===== src/rtl/xoodoo_sca_pkg.sv =====
// xoodoo_sca_pkg
// Shared definitions for the masked Xoodoo randomness source: lane geometry,
// the zero-lane replacement constant, the rdi generator FSM encoding and the
// helper that merges one seed word into a state lane.
package xoodoo_sca_pkg;

    localparam int NLANES = 12;
    localparam int LANE_W = 32;
    localparam int RDI_W  = NLANES * LANE_W;

    // xorshift32 has a fixed point at zero, so a lane may never be left at 0.
    localparam logic [LANE_W-1:0] RDI_ZERO_FIX = 32'h9E3779B9;

    localparam logic [3:0] LAST_LANE = 4'd11;

    typedef enum logic [1:0] {
        SEED  = 2'd0,
        READY = 2'd1,
        OUT0  = 2'd2,
        OUT1  = 2'd3
    } rdi_state_e;

    // Merge a seed word into a lane (overwrite or XOR-in) and replace a zero
    // result by the lane-specific fix constant.
    function automatic logic [LANE_W-1:0] seed_lane(
        input logic [LANE_W-1:0] old_lane,
        input logic [LANE_W-1:0] word,
        input logic              xor_in,
        input logic [3:0]        lane_idx
    );
        logic [LANE_W-1:0] merged;
        merged = xor_in ? (old_lane ^ word) : word;
        if (merged == '0) begin
            merged = RDI_ZERO_FIX ^ {28'd0, lane_idx};
        end
        return merged;
    endfunction

endpackage


===== src/rtl/xoodoo_rdi_gen_if.sv =====
// xoodoo_rdi_gen_if
// Bundles the seed input channel and the randomness request/output channel.
//   seed_data/seed_valid -> seed_ready : word-serial seeding handshake
//   req -> ready                       : one word pair per accepted request
//   rdi, rdi0_en, rdi1_en              : 384-bit random word and share strobes
// master: the side that seeds and requests; slave: the generator.
interface xoodoo_rdi_gen_if;
    import xoodoo_sca_pkg::*;

    logic [LANE_W-1:0] seed_data;
    logic              seed_valid;
    logic              seed_ready;
    logic              req;
    logic              ready;
    logic [RDI_W-1:0]  rdi;
    logic              rdi0_en;
    logic              rdi1_en;

    modport master (
        output seed_data, seed_valid, req,
        input  seed_ready, ready, rdi, rdi0_en, rdi1_en
    );

    modport slave (
        input  seed_data, seed_valid, req,
        output seed_ready, ready, rdi, rdi0_en, rdi1_en
    );

endinterface


===== src/rtl/xoodoo_xs32_step.sv =====
// xoodoo_xs32_step
// Purely combinational xorshift32 step for one 32-bit lane:
//   x ^= x << 13; x ^= x >> 17; x ^= x << 5
// Ports: x_i current lane value, x_o next lane value.
module xoodoo_xs32_step
    import xoodoo_sca_pkg::*;
(
    input  logic [LANE_W-1:0] x_i,
    output logic [LANE_W-1:0] x_o
);

    logic [LANE_W-1:0] t1;
    logic [LANE_W-1:0] t2;

    // Three shift/XOR stages of the generator.
    always_comb begin
        t1  = x_i ^ (x_i << 13);
        t2  = t1 ^ (t1 >> 17);
        x_o = t2 ^ (t2 << 5);
    end

endmodule


===== src/rtl/xoodoo_rdi_gen.sv =====
// xoodoo_rdi_gen
// Fresh-randomness source for the first-order threshold Xoodoo round. Holds a
// 12 x 32-bit xorshift32 state, seeded word-serially, and emits two 384-bit
// words per request: word A with rdi0_en, then word B with rdi1_en.
// Ports:
//   clk  : rising-edge clock
//   rst  : synchronous active-low reset
//   bus  : xoodoo_rdi_gen_if.slave (seed channel, req/ready, rdi + strobes)
// Parameter RESEED_PERIOD (1..65535): word pairs between forced reseeds.
// Optional feature macro XOODOO_RDI_RESEED_EN: adds a pair counter that sends
// the FSM back to SEED every RESEED_PERIOD pairs; reseed words are XORed into
// the existing state.
module xoodoo_rdi_gen
    import xoodoo_sca_pkg::*;
#(
    parameter int RESEED_PERIOD = 1024
) (
    input  logic                  clk,
    input  logic                  rst,
    xoodoo_rdi_gen_if.slave       bus
);

    if (RESEED_PERIOD < 1 || RESEED_PERIOD > 65535) begin : g_bad_period
        $error("xoodoo_rdi_gen: RESEED_PERIOD must be in 1..65535");
    end

    rdi_state_e state_q, state_d;
    logic [3:0] lane_cnt_q, lane_cnt_d;
    logic [NLANES-1:0][LANE_W-1:0] lanes_q, lanes_d;
    logic [NLANES-1:0][LANE_W-1:0] lanes_step;
    logic [RDI_W-1:0] rdi_q, rdi_d;
    logic xor_in;
    logic req_ok;
    logic emit;

`ifdef XOODOO_RDI_RESEED_EN
    logic [15:0] pair_cnt_q, pair_cnt_d;
    // The very first seed starts from an all-zero state, so XOR-in is
    // identical to overwriting there.
    assign xor_in = 1'b1;
`else
    assign xor_in = 1'b0;
`endif

    for (genvar k = 0; k < NLANES; k++) begin : g_step
        xoodoo_xs32_step u_step (
            .x_i (lanes_q[k]),
            .x_o (lanes_step[k])
        );
    end

    assign bus.rdi = rdi_q;

    // Next-state logic. The state register advances only on the edge that
    // enters OUT0 or OUT1, and the same stepped value is loaded into rdi so
    // the word is visible in the cycle its strobe is high.
    always_comb begin
        state_d        = state_q;
        lane_cnt_d     = lane_cnt_q;
        lanes_d        = lanes_q;
        rdi_d          = rdi_q;
        emit           = 1'b0;
        req_ok         = 1'b0;
        bus.seed_ready = 1'b0;
        bus.ready      = 1'b0;
        bus.rdi0_en    = 1'b0;
        bus.rdi1_en    = 1'b0;
`ifdef XOODOO_RDI_RESEED_EN
        pair_cnt_d     = pair_cnt_q;
`endif

        case (state_q)
            SEED: begin
                bus.seed_ready = 1'b1;
                if (bus.seed_valid) begin
                    for (int k = 0; k < NLANES; k++) begin
                        if (lane_cnt_q == 4'(k)) begin
                            lanes_d[k] = seed_lane(lanes_q[k], bus.seed_data, xor_in, 4'(k));
                        end
                    end
                    if (lane_cnt_q == LAST_LANE) begin
                        lane_cnt_d = 4'd0;
                        state_d    = READY;
                    end else begin
                        lane_cnt_d = lane_cnt_q + 4'd1;
                    end
                end
            end
            READY: begin
                req_ok = 1'b1;
            end
            OUT0: begin
                bus.rdi0_en = 1'b1;
                emit        = 1'b1;
                state_d     = OUT1;
            end
            OUT1: begin
                bus.rdi1_en = 1'b1;
                req_ok      = 1'b1;
                state_d     = READY;
`ifdef XOODOO_RDI_RESEED_EN
                // A due reseed takes priority: the request is not sampled.
                pair_cnt_d = pair_cnt_q + 16'd1;
                if (pair_cnt_d == 16'(RESEED_PERIOD)) begin
                    pair_cnt_d = 16'd0;
                    req_ok     = 1'b0;
                    state_d    = SEED;
                end
`endif
            end
            default: begin
                state_d = SEED;
            end
        endcase

        bus.ready = req_ok;
        if (req_ok && bus.req) begin
            state_d = OUT0;
            emit    = 1'b1;
        end

        if (emit) begin
            lanes_d = lanes_step;
            rdi_d   = lanes_step;
        end
    end

    // State, counters and output register; reset forces a full reseed.
    always_ff @(posedge clk) begin
        if (!rst) begin
            state_q    <= SEED;
            lane_cnt_q <= 4'd0;
            lanes_q    <= '0;
            rdi_q      <= '0;
`ifdef XOODOO_RDI_RESEED_EN
            pair_cnt_q <= 16'd0;
`endif
        end else begin
            state_q    <= state_d;
            lane_cnt_q <= lane_cnt_d;
            lanes_q    <= lanes_d;
            rdi_q      <= rdi_d;
`ifdef XOODOO_RDI_RESEED_EN
            pair_cnt_q <= pair_cnt_d;
`endif
        end
    end

endmodule

===== src/flat_wrapper.sv =====
// flat-port wrapper written by rule: the top's interface ports become plain ports
module xoodoo_rdi_gen_flat import xoodoo_sca_pkg::*;
#(
    parameter int RESEED_PERIOD = 1024
)
  (clk, rst, bus_seed_data, bus_seed_valid, bus_req, bus_seed_ready, bus_ready, bus_rdi, bus_rdi0_en, bus_rdi1_en);
  xoodoo_rdi_gen_if bus_i ();
  input  logic clk;
  input  logic rst;
  input wire logic [$bits(bus_i.seed_data)-1:0] bus_seed_data;
  input wire logic [$bits(bus_i.seed_valid)-1:0] bus_seed_valid;
  input wire logic [$bits(bus_i.req)-1:0] bus_req;
  output wire logic [$bits(bus_i.seed_ready)-1:0] bus_seed_ready;
  output wire logic [$bits(bus_i.ready)-1:0] bus_ready;
  output wire logic [$bits(bus_i.rdi)-1:0] bus_rdi;
  output wire logic [$bits(bus_i.rdi0_en)-1:0] bus_rdi0_en;
  output wire logic [$bits(bus_i.rdi1_en)-1:0] bus_rdi1_en;
  assign bus_i.seed_data = bus_seed_data;
  assign bus_i.seed_valid = bus_seed_valid;
  assign bus_i.req = bus_req;
  assign bus_seed_ready = bus_i.seed_ready;
  assign bus_ready = bus_i.ready;
  assign bus_rdi = bus_i.rdi;
  assign bus_rdi0_en = bus_i.rdi0_en;
  assign bus_rdi1_en = bus_i.rdi1_en;
  xoodoo_rdi_gen #(.RESEED_PERIOD(RESEED_PERIOD)) u_core (.clk(clk), .rst(rst), .bus(bus_i));
endmodule

===== config.mk =====
export PLATFORM = ihp-sg13g2
export DESIGN_NAME = xoodoo_rdi_gen_flat
export DESIGN_NICKNAME = d
export VERILOG_FILES = /design/src/rtl/xoodoo_sca_pkg.sv /design/src/rtl/xoodoo_rdi_gen_if.sv /design/src/rtl/xoodoo_xs32_step.sv /design/src/rtl/xoodoo_rdi_gen.sv /design/src/flat_wrapper.sv
export SDC_FILE = /design/constraint.sdc
export NUM_CORES = 2
export LEC_CHECK = 0
export BUFFER_PORTS_ARGS = -buffer_cell sg13g2_buf_4
export CAP_MARGIN = 30
export CORE_MARGIN = 24
export CORE_UTILIZATION = 40
export DETAILED_ROUTE_END_ITERATION = 8
export GPL_TIMING_DRIVEN = 0
export HOLD_SLACK_MARGIN = 0.12
export MAX_ROUTING_LAYER = Metal4
export SYNTH_ARGS = -nofsm -noshare
export SYNTH_HDL_FRONTEND = slang
export SYNTH_SLANG_ARGS = --single-unit

===== constraint.sdc =====
create_clock -name clk -period 2.9 [get_ports clk]
set_input_delay 0.435 -clock clk [delete_from_list [all_inputs] [get_ports clk]]
set_output_delay 0.435 -clock clk [all_outputs]
set_load 0.005 [all_outputs]

After elaboration in Yosys (flattened, before gate mapping)
Cells that the tools add are included.
- register bits after elaboration: 774
- output and inout bits: 388
- bits of input ports: 36
- word-level logic and storage cells: 146
- bitwise gates (word level): 37
- reductions and logical operators: 37
- muxes and demuxes: 37
- add/sub/neg operators: 1
- equal/unequal tests: 18
- operators by type and width (kind ; count):
    384-bit two-way mux ; 3
    32-bit two-way mux ; 24
    32-bit bitwise XOR ; 24
    32-bit by 15-bit bitwise XOR with 32-bit output ; 12
    3-bit AND reduction ; 14
    32-bit logical NOT ; 1
    2-bit nonzero test ; 14
    4-bit by 3-bit equality test with 1-bit output, second input constant ; 4
    4-bit equality test, second input constant ; 4
    4-bit by 2-bit equality test with 1-bit output, second input constant ; 2
    2-bit two-way mux ; 3
    2-bit one-hot mux with 3 select lines ; 1
    1-bit two-way mux ; 5
    4-bit by 1-bit adder with 4-bit output, second input constant ; 1
    2-bit equality test, second input constant ; 2
    4-bit by 1-bit equality test with 1-bit output, second input constant ; 1
    4-bit logical NOT ; 1
    4-bit two-way mux ; 1
    4-bit nonzero test ; 1
    2-bit OR reduction ; 2
    3-bit by 1-bit != test with 1-bit output, second input constant ; 1
    3-bit by 2-bit != test with 1-bit output, second input constant ; 1
    3-bit nonzero test ; 1
    2-bit by 1-bit equality test with 1-bit output, second input constant ; 1
    6 further kinds ; 6

Longest topological paths before layout
- depth in word-level cells: 7
- gate-level depth with buffers: 12
- depth with buffers taken out: 6

Hierarchy
Synthesis repeated with hierarchy kept, for this count alone.
- cells, all modules: 5130
- area total of the unflattened synthesis: 83591.4 µm²
- modules (own cells, without submodules) (module ; cells an instance ; area each (µm²) ; instances ; sequential area each (µm²)):
    xoodoo_rdi_gen ; 4362 ; 72443.7 ; 1 ; 37917.3
    xoodoo_xs32_step ; 64 ; 929.0 ; 12 ; 0.0

Worst setup path before layout
No wires, ideal clock.
- kind: in2reg
- from: input bus_seed_data[23]
- to: register u_core.lanes_q[225] (netlist bit)
- path buffers: 4
- setup time: 126 ps
- cell stages on the path: 9
- path slack: 1368 ps
- required time: 2774 ps
- data arrival time: 1406 ps
- cell sequence: buf_8 -> nor4_2 -> nand4_1 -> nor4_2 -> buf_8 -> buf_16 -> buf_8 -> nand2_2 -> a21oi_2
- cells in the longest elaborated chain, start to end: 6
- RTL lines (item ; line ; source):
    start, declared ; flat_wrapper.sv:10 ; input wire logic [$bits(bus_i.seed_data)-1:0] bus_seed_data;
    32-bit logical NOT ; xoodoo_sca_pkg.sv:33 ; if (merged == '0) begin
    32-bit two-way mux ; xoodoo_sca_pkg.sv:33 ;
    32-bit two-way mux ; xoodoo_rdi_gen.sv:77 ; if (lane_cnt_q == 4'(k)) begin
    384-bit two-way mux ; xoodoo_rdi_gen.sv:75 ; if (bus.seed_valid) begin
    384-bit two-way mux ; xoodoo_rdi_gen.sv:72 ; case (state_q)
    384-bit two-way mux ; xoodoo_rdi_gen.sv:122 ; if (emit) begin
    end signal, assigned ; xoodoo_rdi_gen.sv:141 ; lanes_q <= lanes_d;
    end, declared ; xoodoo_rdi_gen.sv:29 ; logic [NLANES-1:0][LANE_W-1:0] lanes_q, lanes_d;
No other way between the ends. The select of a mux whose other input is x is not followed.
A chain may end at the register's enable or synchronous reset.

Final worst setup path
- from: register u_core.state_q[0]
- to: register u_core.rdi_q[343], in the netlist u_core.bus.rdi[343]
- cells in the longest elaborated chain, start to end: 5
- elaborated cells between the ends (all ways): 8
- classes of those cells: 3 x eq/ne; 3 x mux; 2 x reduce/logical
- RTL lines (item ; line ; source):
    start, declared ; xoodoo_rdi_gen.sv:27 ; rdi_state_e state_q, state_d;
    start signal, assigned ; xoodoo_rdi_gen.sv:139 ; state_q <= state_d;
    2-bit by 1-bit equality test with 1-bit output / 2-bit equality test (equally long branches) ; xoodoo_rdi_gen.sv:72 ;
    2-bit OR reduction (no line) ; n/a ;
    1-bit two-way mux ; xoodoo_rdi_gen.sv:72 ;
    1-bit logical AND ; xoodoo_rdi_gen.sv:117 ; if (req_ok && bus.req) begin
    1-bit two-way mux (*) ; xoodoo_rdi_gen.sv:117 ;
    end signal, assigned ; xoodoo_rdi_gen.sv:142 ; rdi_q <= rdi_d;
    end, declared ; xoodoo_rdi_gen.sv:31 ; logic [RDI_W-1:0] rdi_q, rdi_d;
Every way passes the cells marked *; elsewhere a longest branch is shown, timed or not.

==> summary.md <==
| Metric | Value |
|---|---|
| Setup violations, final | 10 |
| Critical path class | reg2reg |
| Hold_ws | between 200 and 250 ps |
| First-pass GRT wire length | around 390000 µm |
| Status | complete, but fails checks |
| Worst endpoint required time | between 3000 and 4000 ps |
| Clock transition at path regs | ~30 ps |
| Type of origin of the critical path | flip-flop |
| Critical path peak fanout | 8 |
| Die X | just under 500 µm |
| Final Critical Period | around 3000 ps |
| Final Cycle Share | 103% |
| Achievable Freq | ~0.34 GHz |
| Wirelength per Cell | 46.8 µm |
| Fin nets | between 6k and 7k |
| Setup tns final | -303 ps |
| Max-slew headroom | between 60% and 70% |
| Fin util | 50.5% |
| CP Capture Type | flip-flop |
| Pwr Total | 26.2 mW |
| Slew @ Worst Pin | between 800 and 900 ps |
| DRC | 0 |
| Most frequent cells in the layout | 774 x dfrbpq_1, 774 x tiehi, 587 x o21ai_1 |
| Post-route ant nets | 0 |
| Routability-driven placement congestion ratio | roughly 0.72 |
| Skew final | 21.5 ps |
| Vias in the first global route | roughly 40k |
| Vias per std cell | between 6 and 7 |
| DR pass1 iterations | 7 |
| Num CTS Buffers | 114 |
| Mean Syn Cell Area | about 17 µm² |
| H-tree depth | 4 |
| Die Ht | just under 500 µm |
| Fin cells | 6334 |
| Failing checks | fanout limit, setup timing |
| CTS Root Cell | buf_16 |
| Buffers added on ports | between 300 and 400 |
| Area of the mapped netlist | about 80000 µm² |
| Placed cells | ~6.2k |
| RSZ-0062 raised after global routing | no |
| Share of layout cells above drive strength 1 | between 10 and 15% |
| DIE AREA | ~240000 µm² |
| Tapcells | 0 |
| Max cap viols | 0 |
| Seq/Total Area, Yosys | roughly 48% |
| VDD IR-drop max | ~6200 µV |
| Initial antenna violation count | 5 |
| YS warnings | 1 |
| Initial Util | roughly 40% |
| Hold crit path type | in2reg |
| I/O pin count | around 420 |
| Final Max Tran Viols | 0 |
| Num rows | roughly 120 |
| Power per cell area | ~270 nW/µm² |
| Clk sinks | between 700 and 800 |
| Final hold vios | 0 |
| Clk Latency, worst-skew pair | about 380 ps |
| Synthesized instance count | 4730 |
| FF+latch count, synth | roughly 770 |
| TritonCTS clock tree | done |
| Setup ws final | -77.6 ps |
| CP Data Arrival Time | 3210 ps |
| Synth cell types | 36 |
| Total number of vias | approximately 42k |
| Max-fanout violation count | 3 |
| Wirelength, routed | between 200000 and 300000 µm |
| Syn-to-layout area delta | 24.7% |
| Leak | between 6000 and 7000 nW |
| Post-synth top flop | dfrbpq_1 |
| Core area | around 190000 µm² |
| Post-CTS Hold Buffers | 0 |
| Largest net degree at the start of global routing | 17 |
| Clock Tree Buf Depth | 3 |
| GRT overflow | 0 |
| Post-DP HPWL | ~240000 µm |
| Iter 0 DRT Violations | between 4k and 5k |
| Tot GR Track Use | between 20% and 30% |
==> sequential cells by signal, indices dropped and copies added (netlist names) <==
signal             count
u_core.bus.rdi       384
u_core.lane_cnt_q      4
u_core.lanes_q       384
u_core.state_q         2
==> timing repair <==
action                                  CTS  global route
pin swaps                                 0             2
setup buffers                             0             2
gates resized for setup                  14             8
endpoints found under the setup margin  232            44
==> critical path, stage by stage, from the launching register on <==
cell,delay (ps)
dfrbpq_1,300
buf_8,140
nor2b_1,50
a21oi_1,100
buf_4,130
buf_2,250
buf_8,150
buf_1,250
buf_4,200
buf_1,270
buf_2,200
buf_1,300
o21ai_1,340
a21oi_1,130
==> synth_stat cells, types with 5 or more instances <==
library cell	instances	share of area [%]
nand3b_1	10	0.16
o21ai_1	587	6.8
inv_1	169	1.2
a21oi_1	468	5.4
or2_1	12	0.14
nor4_1	31	0.43
xnor2_1	537	9.9
a221oi_1	50	0.92
nor2b_1	19	0.22
nor3_1	172	2.0
a21o_1	5	0.081
buf_1	213	2.0
nand3_1	32	0.37
a21oi_2	42	0.78
nor4_2	9	0.25
and3_1	10	0.16
a22oi_1	42	0.58
nand2_1	306	2.8
nand2b_1	22	0.25
nor3_2	16	0.33
and2_1	63	0.73
nand4_1	8	0.11
buf_2	186	2.1
nor2_2	5	0.069
buf_8	49	1.5
mux2_1	91	2.1
dfrbpq_1	774	48
nor2_1	480	4.4
buf_4	77	1.4
xor2_1	230	4.2
==> per-stage QoR <==
step                worst slack [ps]  instance area, µm²
CTS                             42.1               98000
floorplan                       1370               84200
detailed placement              -498               92100
global placement                 768               89900
finish                         -77.6               98100
global route                    7.39               98100
==> routing by layer <==
metal   GRT usage (%)  up-vias  wire, µm
Metal4           1.09        0     27000
Metal1              -    18600         -
Metal2           34.7    20200    128000
Metal3           26.4     2790    141000
Metal5              -        -         0
==> power breakdown <==
part           switching, mW  total (mW)  internal [mW]
Sequential            0.0505        14.7           14.6
Combinational           1.13        1.59          0.463
Clock                   3.53        9.98           6.45
==> final cells by class <==
cell class / count / area [µm²]
Tie cell: 774 / 5620
Clock inverter: 1 / 7.26
Buffer: 528 / 5640
Antenna cell: 10 / 54.4
Timing Repair Buffer: 691 / 7930
Inverter: 170 / 931
Sequential cell: 774 / 37900
Clock buffer: 129 / 5850
Multi-Input combinational cell: 3257 / 34100
Fill cell: 11100 / 96200
==> logic make-up after synthesis <==
logic type	after synthesis	synth area share (%)
DFF	774	48.2
xor gates and xnor gates	767	14.2
buffers and inverters	698	8.36
and+or+nand+nor	1205	12.6
muxes	91	2.10
AOI/OAI and AO/OA	1194	14.5
other	1	0.00923
==> path summary, 6_finish.rpt <==
check	startpoint	end	slack, ps	cells past startpoint
setup reg to reg	u_core.state_q[0]$_SDFFE_PP0P_	u_core.bus.rdi[343]$_SDFFE_PN0P_	-80	13
hold / removal	bus_req	u_core.state_q[0]$_SDFFE_PP0P_	240	2
setup / recovery	u_core.state_q[0]$_SDFFE_PP0P_	u_core.bus.rdi[343]$_SDFFE_PN0P_	-80	13
hold reg to reg	u_core.bus.rdi[134]$_SDFFE_PN0P_	u_core.bus.rdi[134]$_SDFFE_PN0P_	290	2
No activity file was read; power rests on OpenSTA's default activity.
